<file path="src/rtl/csd_pkg.sv">
// csd_pkg: shared CSD digit codes and digit type
package csd_pkg;
  typedef logic [1:0] csd_digit_t;
  localparam csd_digit_t CSD_0   = 2'b00;
  localparam csd_digit_t CSD_P1  = 2'b01;
  localparam csd_digit_t CSD_M1  = 2'b10;
  localparam csd_digit_t CSD_ILL = 2'b11;
endpackage

</file>
<file path="src/rtl/csd_to_bin_if.sv">
// csd_to_bin_if: sample/result bundle between a CSD source and the converter
interface csd_to_bin_if #(parameter int W = 5);
  logic           ena;
  logic [2*W-1:0] x;
  logic [W-1:0]   y;
  logic           y_vld;
  logic           err;
  logic           ovf;
  modport master (output ena, x, input y, y_vld, err, ovf);
  modport slave  (input ena, x, output y, y_vld, err, ovf);
endinterface

</file>
<file path="src/rtl/csd_digit_split.sv">
// csd_digit_split: decode CSD digits into +1/-1/illegal masks (adjacency mask with CSD_TO_BIN_CANON_CHECK_EN)
module csd_digit_split
  import csd_pkg::*;
#(
  parameter int W = 5
) (
  input  logic [2*W-1:0] x,
  output logic [W-1:0]   p,
  output logic [W-1:0]   n,
`ifdef CSD_TO_BIN_CANON_CHECK_EN
  output logic [W-1:0]   adj,
`endif
  output logic [W-1:0]   ill
);
  for (genvar g = 0; g < W; g++) begin : g_dig
    csd_digit_t d;
    assign d      = x[2*g+1:2*g];
    assign p[g]   = d == CSD_P1;
    assign n[g]   = d == CSD_M1;
    assign ill[g] = d == CSD_ILL;
  end
`ifdef CSD_TO_BIN_CANON_CHECK_EN
  assign adj = (p | n) & ((p | n) >> 1);
`endif
endmodule

</file>
<file path="src/rtl/csd_to_bin.sv">
// csd_to_bin: registered CSD-to-two's-complement converter with err/ovf flags (optional CSD_TO_BIN_CANON_CHECK_EN)
module csd_to_bin #(
  parameter int W = 5
) (
  input logic        clk,
  input logic        rst,
  csd_to_bin_if.slave bus
);
  logic [W-1:0] p, n, ill;
  logic [W:0]   v;
  logic         bad;
  logic [W-1:0] y_d, y_q;
  logic         y_vld_d, y_vld_q, err_d, err_q, ovf_d, ovf_q;
`ifdef CSD_TO_BIN_CANON_CHECK_EN
  logic [W-1:0] adj;
  csd_digit_split #(.W(W)) u_split (.x(bus.x), .p(p), .n(n), .adj(adj), .ill(ill));
  assign bad = |ill | |adj;
`else
  csd_digit_split #(.W(W)) u_split (.x(bus.x), .p(p), .n(n), .ill(ill));
  assign bad = |ill;
`endif
  assign v = {1'b0, p} - {1'b0, n};
  // next state: reset clears, ena loads a fresh conversion, otherwise hold
  always_comb begin
    y_d     = rst ? '0 : bus.ena ? v[W-1:0] : y_q;
    err_d   = rst ? 1'b0 : bus.ena ? bad : err_q;
    ovf_d   = rst ? 1'b0 : bus.ena ? v[W] ^ v[W-1] : ovf_q;
    y_vld_d = !rst && bus.ena;
  end
  // output registers
  always_ff @(posedge clk) begin
    y_q     <= y_d;
    err_q   <= err_d;
    ovf_q   <= ovf_d;
    y_vld_q <= y_vld_d;
  end
  assign bus.y     = y_q;
  assign bus.err   = err_q;
  assign bus.ovf   = ovf_q;
  assign bus.y_vld = y_vld_q;
endmodule

</file>
<file path="src/flat_wrapper.sv">
// flat-port wrapper written by rule: the top's interface ports become plain ports
module csd_to_bin_flat 
#(
  parameter int W = 5
)
  (clk, rst, bus_ena, bus_x, bus_y, bus_y_vld, bus_err, bus_ovf);
  csd_to_bin_if #(.W(W)) bus_i ();
  input logic clk;
  input logic rst;
  input wire logic [$bits(bus_i.ena)-1:0] bus_ena;
  input wire logic [$bits(bus_i.x)-1:0] bus_x;
  output wire logic [$bits(bus_i.y)-1:0] bus_y;
  output wire logic [$bits(bus_i.y_vld)-1:0] bus_y_vld;
  output wire logic [$bits(bus_i.err)-1:0] bus_err;
  output wire logic [$bits(bus_i.ovf)-1:0] bus_ovf;
  assign bus_i.ena = bus_ena;
  assign bus_i.x = bus_x;
  assign bus_y = bus_i.y;
  assign bus_y_vld = bus_i.y_vld;
  assign bus_err = bus_i.err;
  assign bus_ovf = bus_i.ovf;
  csd_to_bin #(.W(W)) u_core (.clk(clk), .rst(rst), .bus(bus_i));
endmodule
</file>
<file path="config.mk">
export PLATFORM = ihp-sg13g2
export DESIGN_NAME = csd_to_bin_flat
export DESIGN_NICKNAME = d
export VERILOG_FILES = /design/src/rtl/csd_pkg.sv /design/src/rtl/csd_to_bin_if.sv /design/src/rtl/csd_digit_split.sv /design/src/rtl/csd_to_bin.sv /design/src/flat_wrapper.sv
export SDC_FILE = /design/constraint.sdc
export NUM_CORES = 1
export LEC_CHECK = 0
export ABC_AREA = 0
export BUFFER_PORTS_ARGS = -buffer_cell sg13g2_buf_4
export CORE_AREA = 20 20 83 86
export CTS_BUF_LIST = sg13g2_buf_8
export CTS_CLUSTER_SIZE = 5
export DETAILED_ROUTE_END_ITERATION = 6
export DIE_AREA = 0 0 103 106
export PLACE_DENSITY_LB_ADDON = 0.08
export SYNTH_ARGS = -nofsm -noshare
export SYNTH_HDL_FRONTEND = slang
export SYNTH_SLANG_ARGS = --single-unit
export TNS_END_PERCENT = 50
</file>
<file path="constraint.sdc">
create_clock -name clk -period 1.4 [get_ports clk]
set_input_delay 0.21 -clock clk [delete_from_list [all_inputs] [get_ports clk]]
set_output_delay 0.21 -clock clk [all_outputs]
set_load 0.02 [all_outputs]
</file>
Word level (Yosys, flattened, before mapping). Index checks and enable logic that the tools add are counted.

Flip-flop bits (word level): 8. Output and inout bits: 8.

Eq/ne operators: 15. Bitwise logic cells: 1. Add/subtract/negate cells: 1. Reductions and logical operators: 3.

Operators by type and width (number): $eq 2x2->1 const B (10); $eq 2x1->1 const B (5); $sub 5x5->6 (1); $reduce_or 5->1 (1); $logic_and 1x1->1 (1); $logic_not 1->1 (1); $xor 1x1->1 (1).

Logic depth before layout (Yosys ltp). Gate-level depths: netlist (run 1).

Depth in word-level cells: 3. Depth in mapped cells: 5. Mapped depth without buffers: 5.

Modules after synthesis. A second synthesis (run 1) with hierarchy kept.

Cells, all modules: 82. Area total of the unflattened synthesis: 1110.4 µm².

Modules (own cells, without submodules): csd_to_bin (times used 1, cells an instance 67, area each 974.3 µm², sequential area each 391.9 µm²); csd_digit_split (times used 1, cells an instance 15, area each 136.1 µm², sequential area each 0.0 µm²).

Worst setup path after synthesis (run 1). No wires, ideal clock.

Path type: input to register. Start point: input port bus_x[1]. End point: register u_core.y_q[4], in the netlist u_core.bus.y[4]. Required time: 1.265 ns. Path slack: 0.341 ns. Arrival: 0.924 ns. Buffers on the path: 0. Cell stages on the path: 5. Cell sequence: nor2b_2 -> a221oi_1 -> nand4_1 -> and4_1 -> nor4_2.

Longest elaborated chain between the ends: 2. Elaborated cells between the ends (all ways): 3. Classes of those cells: add/sub: 1; eq/ne: 2.

RTL lines: start, declared (RTL line flat_wrapper.sv:11) `input wire logic [$bits(bus_i.x)-1:0] bus_x;`; $eq 2x1->1 / $eq 2x2->1 (equally long branches) (RTL line csd_digit_split.sv:18, csd_digit_split.sv:19); $sub 5x5->6 (*) (RTL line csd_to_bin.sv:22) `assign v = {1'b0, p} - {1'b0, n};`; end signal, assigned (RTL line csd_to_bin.sv:32) `y_q <= y_d;`; end, declared (RTL line csd_to_bin.sv:12) `logic [W-1:0] y_d, y_q;`.

Every way passes the cells marked *; elsewhere a longest branch is shown, timed or not. A chain may end at the register's enable or synchronous reset.

Worst setup path in the final report (run 1). Same ends and word-level chain as after synthesis.

==> PnR_summary.wiki, run 1 <==
{| class="wikitable"
! Metric !! Value
|-
| Run status || completed
|-
| Nets || between 100 and 150
|-
| Mean cell area of the mapped netlist || approximately 14 µm²
|-
| Iteration-0 DRC Markers || 10
|-
| Total overflow reported by the global router || 0
|-
| Detail-routed net length per standard cell || 21.8 µm
|-
| # rows || 16
|-
| Number of cells traversed by the worst register-to-register path || 3
|-
| Starting Density || a little over a quarter
|-
| First-pass GRT wire length || 3580 µm
|-
| Series of cell instances along the critical path || buf_4 -> nor2b_2 -> a221oi_1 -> nand4_1 -> and4_1 -> nor4_2
|-
| Part of the Yosys area used for sequential elements || 39.2%
|-
| Most common cell after layout, fill and taps aside || buf_4
|-
| Required time reported for the critical path endpoint || 1.39 ns
|-
| DRT Pass-1 Iters || 2
|-
| Vias in the first global route || 625
|-
| Slew margin rel. || 92.3%
|-
| Die Outline Area || approximately 11000 µm²
|-
| Cells after Synth || 69
|-
| TritonCTS clock tree || built
|-
| Overall global routing resource usage || a little over 3%
|-
| Number of instances resized during post-cts repair || 0
|-
| Critical path capture point type || flop
|-
| Post-synthesis cell type count || 22
|-
| Worst r2r src || u_core.bus.y[1]$_SDFFE_PP0P_
|-
| Storage cell area || 392 µm²
|-
| Final Skew || 0 ns
|-
| Depth of the critical timing path with buffers and inverters included || 6
|-
| IR Drop Worst-Case VDD || 1060 µV
|-
| Ratio of cells with drive above 1 in the final layout || a little over a quarter
|-
| Residual antenna-violating net count after detailed routing || 0
|-
| Hold-fix buffers, CTS || 0
|-
| Antenna violations before repair || 0
|-
| Number of tap cells added at floorplan || 0
|-
| Clock latency at the later pin of the worst-skew pair || 0.12 ns
|-
| Max-fanout violation count || 0
|-
| Setup Total Neg Slack || 0 ns
|-
| Unrepaired setup endpoints after global routing || false
|-
| Arrival time at the worst endpoint || 1.08 ns
|-
| Post-Synthesis Cell Area || 1000 µm²
|-
| Startpoint type of the worst setup path || input port
|-
| Final hold violation count || 0
|-
| Clock root cell || buf_8
|-
| Class of the most critical hold timing path || input port to flop
|-
| RD Place Congestion || about 0.51
|-
| Maximum fanout count along the critical path || 7
|-
| Maximum cell stage delay along the critical path || 0.24 ns
|-
| Number of post-CTS setup repair buffers || 0
|-
| Setup Crit Path Kind || input port to flop
|-
| Count of max-cap constraint violations || 0
|-
| Pin count of the biggest net entering global routing || 9
|-
| Worst flop-to-flop path endpoint || u_core.bus.y[1]$_SDFFE_PP0P_
|-
| Floorplan die height || 106 µm
|-
| Post-synthesis sequential element count || 8
|-
| Detailed-placement wirelength estimate || 1810 µm
|-
| Commonest cells after routing, fill and taps aside || 20 x buf_4, 8 x dfrbpq_1, 8 x tiehi
|-
| Clock-pin slew of the registers on the worst-case setup and hold paths || 0.02 ns
|-
| Final critical delay including setup and external delays || roughly 1.1 ns
|-
| Total clock buffers created by CTS || 3
|-
| DIE WIDTH || 103 µm
|-
| Count of input and output buffers || 20
|-
| CP delay by family, top || simple AND/OR/NAND/NOR gates
|-
| Count of pins over their slew limit || 0
|-
| Clock tree buffer depth || 2
|-
| Finish-stage setup viols || 0
|-
| Slowest cell on the critical path || nand4_1
|-
| Final routed wirelength across all metal layers || 2180 µm
|-
| Vias post-DR || 547
|-
| Leakage power of the design || 156 nW
|-
| Area of combinational cells with multiple inputs || 582 µm²
|-
| Number of remaining DRC errors || 0
|-
| Share of the clock period used by the worst path after layout || 78.1%
|-
| PD cells || approximately 480 nW/µm²
|-
| Reg-to-reg slack, setup || 0.90 ns
|-
| Endpoint of the worst setup timing path || u_core.bus.y[4]$_SDFFE_PP0P_
|-
| Start point of the critical path || bus_x[1]
|-
| H-tree levels || 1
|-
| Combined buffer and inverter count along the critical path || 1
|-
| Ports || 21
|-
| Number of diodes || 0
|-
| Peak Freq || 914 MHz
|-
| Synth warn || 1
|-
| Number of sinks on the clock net || 8
|-
| Vias per inst || 5.47
|-
| Syn-to-layout area delta || 41.9%
|-
| Standard cell core area || 3770 µm²
|-
| Final cell utilization of the core || approximately 38%
|-
| Layout filler cell count || about 250
|-
| Transition time at the pin with the least slew margin || 0.192 ns
|}
-- cells by family (layout without fill, tap and decap cells) --
kind of cell           Yosys count  after routing  share of synthesized area (%)
buffers and inverters            3             27                           1.82
AO/OA/AOI/OAI                   15             15                           14.7
XOR/XNOR                         3              3                           4.36
other                            1              8                          0.726
multiplexers                     1              1                           1.82
flip-flops                       8              8                           39.2
AND/OR/NAND/NOR                 38             38                           37.4
-- through the flow --
step	worst slack (ns)	instances	area [µm²]	hold slack, ns	power, mW
CTS	0.309	100	1420	0.254	0.682
finish	0.306	100	1420	0.253	0.674
global placement	0.209	97	1350	0.288	0.459
floorplan	0.341	76	1050	0.263	0.401
global route	0.221	100	1420	0.262	0.706
detailed placement	0.182	97	1350	0.294	0.460
-- final cells by class --
type / count / area share (%)
multi-input cells: 57 / 41.0
flip-flops and latches: 8 / 27.6
repair buffers: 22 / 21.5
clock buffers: 3 / 4.99
tie cells: 8 / 4.09
inverters: 2 / 0.767
-- synthesized netlist by cell type --
cell type / number / area share [%]
dfrbpq_1: 8 / 39
nand2b_1: 7 / 6.4
nor2b_1: 7 / 6.4
a21oi_1: 6 / 5.4
nor2_1: 6 / 4.4
nand2_1: 5 / 3.6
o21ai_1: 5 / 4.5
nand3_1: 4 / 3.6
a22oi_1: 3 / 3.3
xnor2_1: 3 / 4.4
inv_1: 2 / 1.1
nand4_1: 2 / 2.2
nor4_2: 2 / 4.4
a221oi_1: 1 / 1.5
and2_1: 1 / 0.91
and4_1: 1 / 1.5
and4_2: 1 / 1.6
buf_1: 1 / 0.73
mux2_1: 1 / 1.8
nor2b_2: 1 / 1.3
or3_1: 1 / 1.3
tiehi: 1 / 0.73
-- power by group --
| part | total [mW] | internal, mW | switching (mW) |
|---|---|---|---|
| sequential | 0.336 | 0.330 | 0.00550 |
| clock | 0.218 | 0.157 | 0.0604 |
| combinational | 0.121 | 0.0632 | 0.0576 |
-- worst register-to-register path, stage delays in order, from the launching register on --
cell and delay, ns:
dfrbpq_1 0.18, nor2b_1 0.10, a21oi_1 0.04, nor2_1 0.05
-- how the worst min path moves through the flow --
stage | from | to | slack [ns] | depth (start not counted)
after global routing | rst | u_core.bus.y[2]$_SDFFE_PP0P_ | 0.26 | 2
after CTS | rst | u_core.bus.y[0]$_SDFFE_PP0P_ | 0.25 | 2
after global placement | u_core.bus.y[2]$_SDFFE_PP0P_ | u_core.bus.y[2]$_SDFFE_PP0P_ | 0.29 | 2
after floorplan | rst | u_core.bus.y[0]$_SDFFE_PP0P_ | 0.26 | 1
final | rst | u_core.bus.y[0]$_SDFFE_PP0P_ | 0.25 | 2
after detailed placement | u_core.bus.y[0]$_SDFFE_PP0P_ | u_core.bus.y[0]$_SDFFE_PP0P_ | 0.29 | 2
-- layer usage --
metal | up-vias | wire length (µm) | global-route usage (%)
Metal1 | 307 | - | -
Metal2 | 238 | 1010 | 6.99
Metal3 | 2 | 1160 | 5.53
Metal4 | 0 | 8 | 0
Metal5 | - | 0 | 0
-- state kept, by name, indices dropped and copies added, names as in the netlist --
register	flops
u_core.bus.err	1
u_core.bus.y_vld	1
u_core.bus.ovf	1
u_core.bus.y	5
Note: power is estimated with default switching activity, not from simulation.
==> run 2, diff against run 1 <==
--- a/config.mk
+++ b/config.mk
@@ -5,7 +5,7 @@
 export SDC_FILE = /design/constraint.sdc
 export NUM_CORES = 1
 export LEC_CHECK = 0
-export ABC_AREA = 0
+export ABC_AREA = 1
 export BUFFER_PORTS_ARGS = -buffer_cell sg13g2_buf_4
 export CORE_AREA = 20 20 83 86
 export CTS_BUF_LIST = sg13g2_buf_8
==> constraint.sdc (replaced) <==
create_clock -name clk -period 0.95 [get_ports clk]
set_input_delay 0.1425 -clock clk [delete_from_list [all_inputs] [get_ports clk]]
set_output_delay 0.1425 -clock clk [all_outputs]
set_load 0.02 [all_outputs]
==> run 2 against run 1 <==
  * Wire length down 18%
  * Clock power rose by 47%
  * Critical path depth rose by 5
  * Sequential power up 48%
  * Synthesized cell count fell by 14%
  * Critical path type unchanged
==> PnR_summary.wiki, run 2 <==
{| class="wikitable"
! Metric !! Value
|-
| DIE WIDTH || 103 µm (unchanged)
|-
| Setup Total Neg Slack || 0 ns (unchanged)
|-
| Pin count of the biggest net entering global routing || 9 (unchanged)
|-
| Reg-to-reg slack, setup || 0.51 ns (-0.39 ns)
|-
| Post-Synthesis Cell Area || 882 µm² (-12%)
|-
| Clock-pin slew of the registers on the worst-case setup and hold paths || 0.02 ns (about the same)
|-
| Required time reported for the critical path endpoint || 0.95 ns (-0.44 ns)
|-
| Mean cell area of the mapped netlist || 14.9 µm² (+3.2%)
|-
| Final cell utilization of the core || 34.9% (-2.7 points)
|-
| Ratio of cells with drive above 1 in the final layout || 32.6% (+5.6 points)
|-
| Vias in the first global route || 487 (-22%)
|-
| Die Outline Area || 10900 µm² (unchanged)
|-
| Hold-fix buffers, CTS || 0 (unchanged)
|-
| Number of tap cells added at floorplan || 0 (unchanged)
|-
| PD cells || 753 nW/µm² (+58%)
|-
| Vias post-DR || 428 (-22%)
|-
| Nets || 107 (-7.0%)
|-
| Clock latency at the later pin of the worst-skew pair || 0.12 ns (about the same)
|-
| Maximum cell stage delay along the critical path || 0.12 ns (-0.12 ns)
|-
| Number of cells traversed by the worst register-to-register path || 2 (-1)
|-
| Fin Hold WS || 0.153 ns (-0.100 ns)
|-
| Count of input and output buffers || 20 (unchanged)
|-
| Share of the clock period used by the worst path after layout || 85.0%
|-
| Standard cell core area || 3770 µm² (unchanged)
|-
| Final Skew || 0 ns (unchanged)
|-
| Antenna violations before repair || 0 (unchanged)
|-
| Critical path capture point type || flop
|-
| Clock root cell || buf_8
|-
| Starting Density || 23.4% (-3.1 points)
|-
| Overall global routing resource usage || 2.55% (-0.53 points)
|-
| Count of max-cap constraint violations || 0 (unchanged)
|-
| Post-synthesis cell type count || 14 (-36%)
|-
| Class of the most critical hold timing path || input port to flop
|-
| Series of cell instances along the critical path || buf_4 -> nand2b_2 -> nand2_2 -> nand2_2 -> nand2_2 -> nand2_2 -> nand2_2 -> nand2_2 -> nand2_1 -> nand3_1 -> a21oi_1
|-
| Final routed wirelength across all metal layers || 1800 µm (-18%)
|-
| Run status || completed
|-
| Floorplan die height || 106 µm (unchanged)
|-
| Final hold violation count || 0 (unchanged)
|-
| CP delay by family, top || simple AND/OR/NAND/NOR gates
|-
| Final Worst Setup Slack || 0.142 ns (-0.164 ns)
|-
| Transition time at the pin with the least slew margin || 0.162 ns (-0.0302 ns)
|-
| First-pass GRT wire length || 2820 µm (-21%)
|-
| H-tree levels || 1 (unchanged)
|-
| Top cells by area, synth || dfrbpq_1 44%, xnor2_1 13%, a21oi_1 8.2%
|-
| Clock tree buffer depth || 2 (unchanged)
|-
| Detailed-placement wirelength estimate || 1610 µm (-11%)
|-
| Maximum fanout count along the critical path || 3 (-4)
|-
| Synth warn || 1 (unchanged)
|-
| Layout Cell Area excl Fill || 1320 µm² (-7.3%)
|-
| Post-placement cell area || 1240 µm² (-7.7%)
|-
| Top cells by count, synth || 8 x a21oi_1, 8 x dfrbpq_1, 8 x xnor2_1
|-
| Flip-flop count of the largest register after layout || 5 (unchanged)
|-
| Peak Freq || 1240 MHz
|-
| Vias per inst || 4.65 (-15%)
|-
| Startpoint of the lowest-slack hold path || rst
|-
| Setup Crit Path Kind || input port to flop
|-
| Unrepaired setup endpoints after global routing || false
|-
| Most common cell after layout, fill and taps aside || buf_4
|-
| Worst r2r src || u_core.bus.err$_SDFFE_PP0P_
|-
| RD Place Congestion || 0.500 (-2.6%)
|-
| Ports || 21 (unchanged)
|-
| Iteration-0 DRC Markers || 17 (+7)
|-
| Residual antenna-violating net count after detailed routing || 0 (unchanged)
|-
| Number of diodes || 0 (unchanged)
|-
| Part of the Yosys area used for sequential elements || 44.4% (+5.2 points)
|-
| Number of non-filler instances in the completed layout || 92 (-8.0%)
|-
| Total overflow reported by the global router || 0 (unchanged)
|-
| Syn-to-layout area delta || 49.2%
|-
| Worst setup slack after placement || -0.00512 ns (-0.187 ns)
|-
| Dominant cell type by area after synthesis || dfrbpq_1
|-
| Leakage power of the design || 160 nW (+3.0%)
|-
| Dpl cells || 89 (-8.2%)
|-
| Slew margin rel. || 93.5% (+1.2 points)
|-
| Total Power || 991 µW (+47%)
|-
| Main synth FF type || dfrbpq_1
|-
| DRT Pass-1 Iters || 2 (unchanged)
|-
| End point of the most critical hold path || u_core.bus.ovf$_SDFFE_PP0P_
|-
| Post-synth top area share || 44.4% (+5.2 points)
|-
| Commonest cells after routing, fill and taps aside || 20 x buf_4, 8 x xnor2_1, 8 x a21oi_1, 8 x dfrbpq_1, 8 x tiehi
|-
| Cells after Synth || 59 (-14%)
|-
| Count of pins over their slew limit || 0 (unchanged)
|-
| Startpoint type of the worst setup path || input port
|-
| Most numerous cell on the critical path || nand2_2
|-
| Detail-routed net length per standard cell || 19.5 µm (-10%)
|-
| Max-fanout violation count || 0 (unchanged)
|-
| Number of cells traversed by the worst hold path || 2 (unchanged)
|-
| Worst flop-to-flop path endpoint || u_core.bus.err$_SDFFE_PP0P_
|-
| Number of remaining DRC errors || 0 (unchanged)
|-
| Number of instances resized during post-cts repair || 0 (unchanged)
|-
| Number of post-CTS setup repair buffers || 0 (unchanged)
|-
| TritonCTS clock tree || built
|-
| Post-synthesis sequential element count || 8 (unchanged)
|-
| IR Drop Worst-Case VDD || 4190 µV (+300%)
|-
| Combined buffer and inverter count along the critical path || 1 (unchanged)
|-
| Final critical delay including setup and external delays || 0.808 ns
|-
| Slowest cell on the critical path || nand2b_2
|-
| # rows || 16 (unchanged)
|-
| Number of sinks on the clock net || 8 (unchanged)
|-
| Arrival time at the worst endpoint || 0.81 ns (-0.27 ns)
|-
| Total clock buffers created by CTS || 3 (unchanged)
|-
| Finish-stage setup viols || 0 (unchanged)
|}
[run 2: cell count changes after synthesis, sizes merged, moves of 3 or more]
| cell | delta |
|---|---|
| nand2 | +4 |
| xnor2 | +5 |
| nor2b | -8 |
| inv | +4 |
| a22oi | -3 |
| nand2b | -3 |
[run 2: cell families after synthesis]
group	count (synthesis)	synth area share, %
AOI/OAI and AO/OA	16	17.1
DFF	8	44.4
other	1	0.823
buffers and inverters	7	4.53
and+or+nand+nor	19	20.0
xor gates and xnor gates	8	13.2
[run 2: layout make-up]
| class | instances | area, µm² |
|---|---|---|
| flip-flops and latches | 8 | 392 |
| fillers | 262 | 2460 |
| tie cells | 8 | 58.1 |
| multi-input cells | 43 | 443 |
| inverters | 6 | 32.7 |
| repair buffers | 24 | 319 |
| clock buffers | 3 | 70.8 |
[run 2: worst max-delay path by stage]
stage	start	end	slack, ns	cells past startpoint
floorplan	bus_x[3]	u_core.bus.ovf$_SDFFE_PP0P_	0.15	10
global placement	bus_x[0]	u_core.bus.ovf$_SDFFE_PP0P_	0.00004	11
detailed placement	bus_x[0]	u_core.bus.ovf$_SDFFE_PP0P_	-0.005	11
CTS	bus_x[0]	u_core.bus.ovf$_SDFFE_PP0P_	0.12	11
global route	bus_x[0]	u_core.bus.ovf$_SDFFE_PP0P_	0.06	11
finish	bus_x[0]	u_core.bus.ovf$_SDFFE_PP0P_	0.14	11
[run 2: metal layers]
layer / global-route usage, % / up-vias / wire (µm)
Metal3: 4.38 / 0 / 814
Metal4: 0 / 0 / 0
Metal1: - / 258 / -
Metal5: 0 / - / 0
Metal2: 6.07 / 170 / 982
[run 2: power breakdown]
| group | switching (mW) | internal [mW] |
|---|---|---|
| registers | 0.00926 | 0.488 |
| clock network | 0.0880 | 0.232 |
| logic | 0.0835 | 0.0898 |
==> run 3, diff against run 2 <==
==> constraint.sdc (replaced) <==
create_clock -name clk -period 0.8 [get_ports clk]
set_input_delay 0.12 -clock clk [delete_from_list [all_inputs] [get_ports clk]]
set_output_delay 0.12 -clock clk [all_outputs]
set_load 0.02 [all_outputs]
==> run 3 against run 2 <==
  * Clock skew did not move
  * Hold slack got worse by 0.021 ns
  * Clock power rose by 19%
  * Sequential share of layout area fell by 2.8 points
  * Via count rose by 6.1%
  * Die area did not move
  * Register-to-register slack got worse by 0.15 ns
==> PnR_summary.wiki, run 3 (synthesized netlist as in run 2, its figures left out) <==
{| class="wikitable"
! Metric !! Value
|-
| Run status || completed
|-
| TritonCTS clock tree || built
|-
| Die Outline Area || 10900 µm² (unchanged)
|-
| Reg power frac || 49.0% (-1.2 points)
|-
| Number of diodes || 0 (unchanged)
|-
| End point of the most critical hold path || u_core.bus.ovf$_SDFFE_PP0P_
|-
| Finish-stage setup viols || 0 (unchanged)
|-
| Final critical delay including setup and external delays || around 0.76 ns
|-
| Pin count of the biggest net entering global routing || 7 (-2)
|-
| Post-placement cell area || 1310 µm² (+5.2%)
|-
| Required time reported for the critical path endpoint || 0.80 ns (-0.15 ns)
|-
| Maximum fanout count along the critical path || 2 (-1)
|-
| Nets || 117 (+9.3%)
|-
| Startpoint of the lowest-slack hold path || rst
|-
| Vias in the first global route || 539 (+11%)
|-
| Worst flop-to-flop path endpoint || u_core.bus.y[1]$_SDFFE_PP0P_
|-
| Starting Density || 23.4% (unchanged)
|-
| Class of the most critical hold timing path || input port to flop
|-
| Clock root cell || buf_8
|-
| Clock-pin slew of the registers on the worst-case setup and hold paths || 0.02 ns (about the same)
|-
| Slew margin rel. || 94.2% (+0.68 points)
|-
| Total clock buffers created by CTS || 3 (unchanged)
|-
| PD cells || 829 nW/µm² (+10%)
|-
| Max-fanout violation count || 0 (unchanged)
|-
| Combinational share of power || 19.4% (+1.9 points)
|-
| Number of remaining DRC errors || 0 (unchanged)
|-
| Syn-to-layout area delta || 64.8%
|-
| Iteration-0 DRC Markers || 10 (-7)
|-
| Final Skew || 0 ns (unchanged)
|-
| Arrival time at the worst endpoint || 0.75 ns (-0.06 ns)
|-
| Vias per inst || 4.45 (-4.3%)
|-
| Antenna violations before repair || 0 (unchanged)
|-
| Count of max-cap constraint violations || 0 (unchanged)
|-
| Critical path capture point type || flop
|-
| Number of cells traversed by the worst register-to-register path || 2 (unchanged)
|-
| Fin Hold WS || 0.132 ns (-0.0211 ns)
|-
| # rows || 16 (unchanged)
|-
| Count of input and output buffers || 20 (unchanged)
|-
| Standard cell core area || 3770 µm² (unchanged)
|-
| RD Place Congestion || 0.497 (-0.42%)
|-
| IR Drop Worst-Case VDD || 3670 µV (-13%)
|-
| Clock tree buffer depth || 2 (unchanged)
|-
| Total overflow reported by the global router || 0 (unchanged)
|-
| Startpoint type of the worst setup path || input port
|-
| Count of pins over their slew limit || 0 (unchanged)
|-
| Number of cells traversed by the worst hold path || 2 (unchanged)
|-
| Ratio of cells with drive above 1 in the final layout || 30.4% (-2.2 points)
|-
| Flip-flop count of the largest register after layout || 5 (unchanged)
|-
| Final routed wirelength across all metal layers || 1900 µm (+5.6%)
|-
| Peak Freq || ~1300 MHz
|-
| Unrepaired setup endpoints after global routing || true
|-
| Share of the clock period used by the worst path after layout || between 90% and 100%
|-
| Vias post-DR || 454 (+6.1%)
|-
| Detailed-placement wirelength estimate || 1640 µm (+2.2%)
|-
| Switching Share || 18.2% (about the same)
|-
| Most common cell after layout, fill and taps aside || buf_4
|-
| H-tree levels || 1 (unchanged)
|-
| Internal power || 985 µW (+22%)
|-
| First-pass GRT wire length || 3080 µm (+9.4%)
|-
| Final cell utilization of the core || 38.5% (+3.7 points)
|-
| Reg-to-reg slack, setup || 0.36 ns (-0.15 ns)
|-
| Ports || 21 (unchanged)
|-
| Hold-fix buffers, CTS || 0 (unchanged)
|-
| Setup Crit Path Kind || input port to flop
|-
| Setup Total Neg Slack || 0 ns (unchanged)
|-
| DRT Pass-1 Iters || 4 (+2)
|-
| Worst r2r src || u_core.bus.y[1]$_SDFFE_PP0P_
|-
| Overall global routing resource usage || 2.71% (+0.15 points)
|-
| Number of sinks on the clock net || 8 (unchanged)
|-
| Number of tap cells added at floorplan || 0 (unchanged)
|-
| Clock network power share || 31.6% (-0.7 points)
|-
| Layout Cell Area excl Fill || 1450 µm² (+10%)
|-
| Transition time at the pin with the least slew margin || 0.145 ns (-0.0169 ns)
|-
| Switching power summed over all nets || 220 µW (+21%)
|-
| Layout filler cell count || 247 (-5.7%)
|-
| Commonest cells after routing, fill and taps aside || 18 x buf_4, 14 x buf_1
|-
| Detail-routed net length per standard cell || 18.6 µm (-4.7%)
|-
| Residual antenna-violating net count after detailed routing || 0 (unchanged)
|-
| Clock latency at the later pin of the worst-skew pair || 0.12 ns (about the same)
|-
| Total Power || 1.20 mW (+22%)
|-
| Floorplan die height || 106 µm (unchanged)
|-
| DIE WIDTH || 103 µm (unchanged)
|-
| Leakage power of the design || 156 nW (-2.9%)
|-
| Final hold violation count || 0 (unchanged)
|}
## run 3: changes by cell type in the layout (fill, tap and decap cells not counted)
cell     before  now
buf_16        0    2
buf_4        20   18
buf_1         4   14
nand2_2       6    7
nand2_1       3    2
## run 3: power groups by stage
| stage | registers (mW) | clock network [mW] | logic, mW |
|---|---|---|---|
| floorplan | 0.611 | 0 | 0.0892 |
| global placement | 0.595 | 0 | 0.220 |
| detailed placement | 0.595 | 0 | 0.220 |
| CTS | 0.591 | 0.392 | 0.220 |
| global route | 0.593 | 0.412 | 0.262 |
| finish | 0.590 | 0.380 | 0.233 |
## run 3: what timing repair did
| item | in CTS | in global routing |
|---|---|---|
| setup buffers | 0 | 1 |
| gates resized for setup | 0 | 5 |
| endpoints found under the setup margin | 0 | 2 |
## run 3: worst max-delay path: stages
cell	delay (ns)
buf_16	0.06
xnor2_1	0.11
nand2_2	0.05
nand2_2	0.05
nand2_2	0.04
nand2_2	0.05
nand2_2	0.04
nand2_2	0.06
nand2_2	0.03
nand3_1	0.07
a21oi_1	0.08
## run 3: routing by layer
metal	wire length, µm	share of wire (%)	up-vias	global-route usage (%)
Metal4	0	0	0	0
Metal1	-	-	278	-
Metal2	1060	56	176	6.76
Metal5	0	0	-	0
Metal3	838	44	0	4.41
## run 3: worst max-delay path by stage
stage / depth (start not counted) / endpoint / slack (ns) / from
final: 11 / u_core.bus.ovf$_SDFFE_PP0P_ / 0.04 / bus_x[2]
after global routing: 11 / u_core.bus.ovf$_SDFFE_PP0P_ / -0.06 / bus_x[2]
after CTS: 11 / u_core.bus.ovf$_SDFFE_PP0P_ / 0.02 / bus_x[3]
after detailed placement: 11 / u_core.bus.ovf$_SDFFE_PP0P_ / -0.11 / bus_x[3]
after global placement: 10 / u_core.bus.y[4]$_SDFFE_PP0P_ / -0.1 / bus_x[3]
after floorplan: 10 / u_core.bus.ovf$_SDFFE_PP0P_ / 0.02 / bus_x[3]
## run 3: stage by stage
stage	cells	worst slack, ns
after detailed placement	98	-0.106
after floorplan	66	0.0220
final	102	0.0422
after global routing	102	-0.0556
after global placement	98	-0.0960
after CTS	101	0.0228
## run 3: area by class of cell
type | count | area (µm²) | area share [%]
inverters | 6 | 32.7 | 2.25
clock buffers | 3 | 70.8 | 4.87
multi-input cells | 43 | 446 | 30.7
flip-flops and latches | 8 | 392 | 27.0
tie cells | 8 | 58.1 | 4.00
repair buffers | 34 | 454 | 31.2
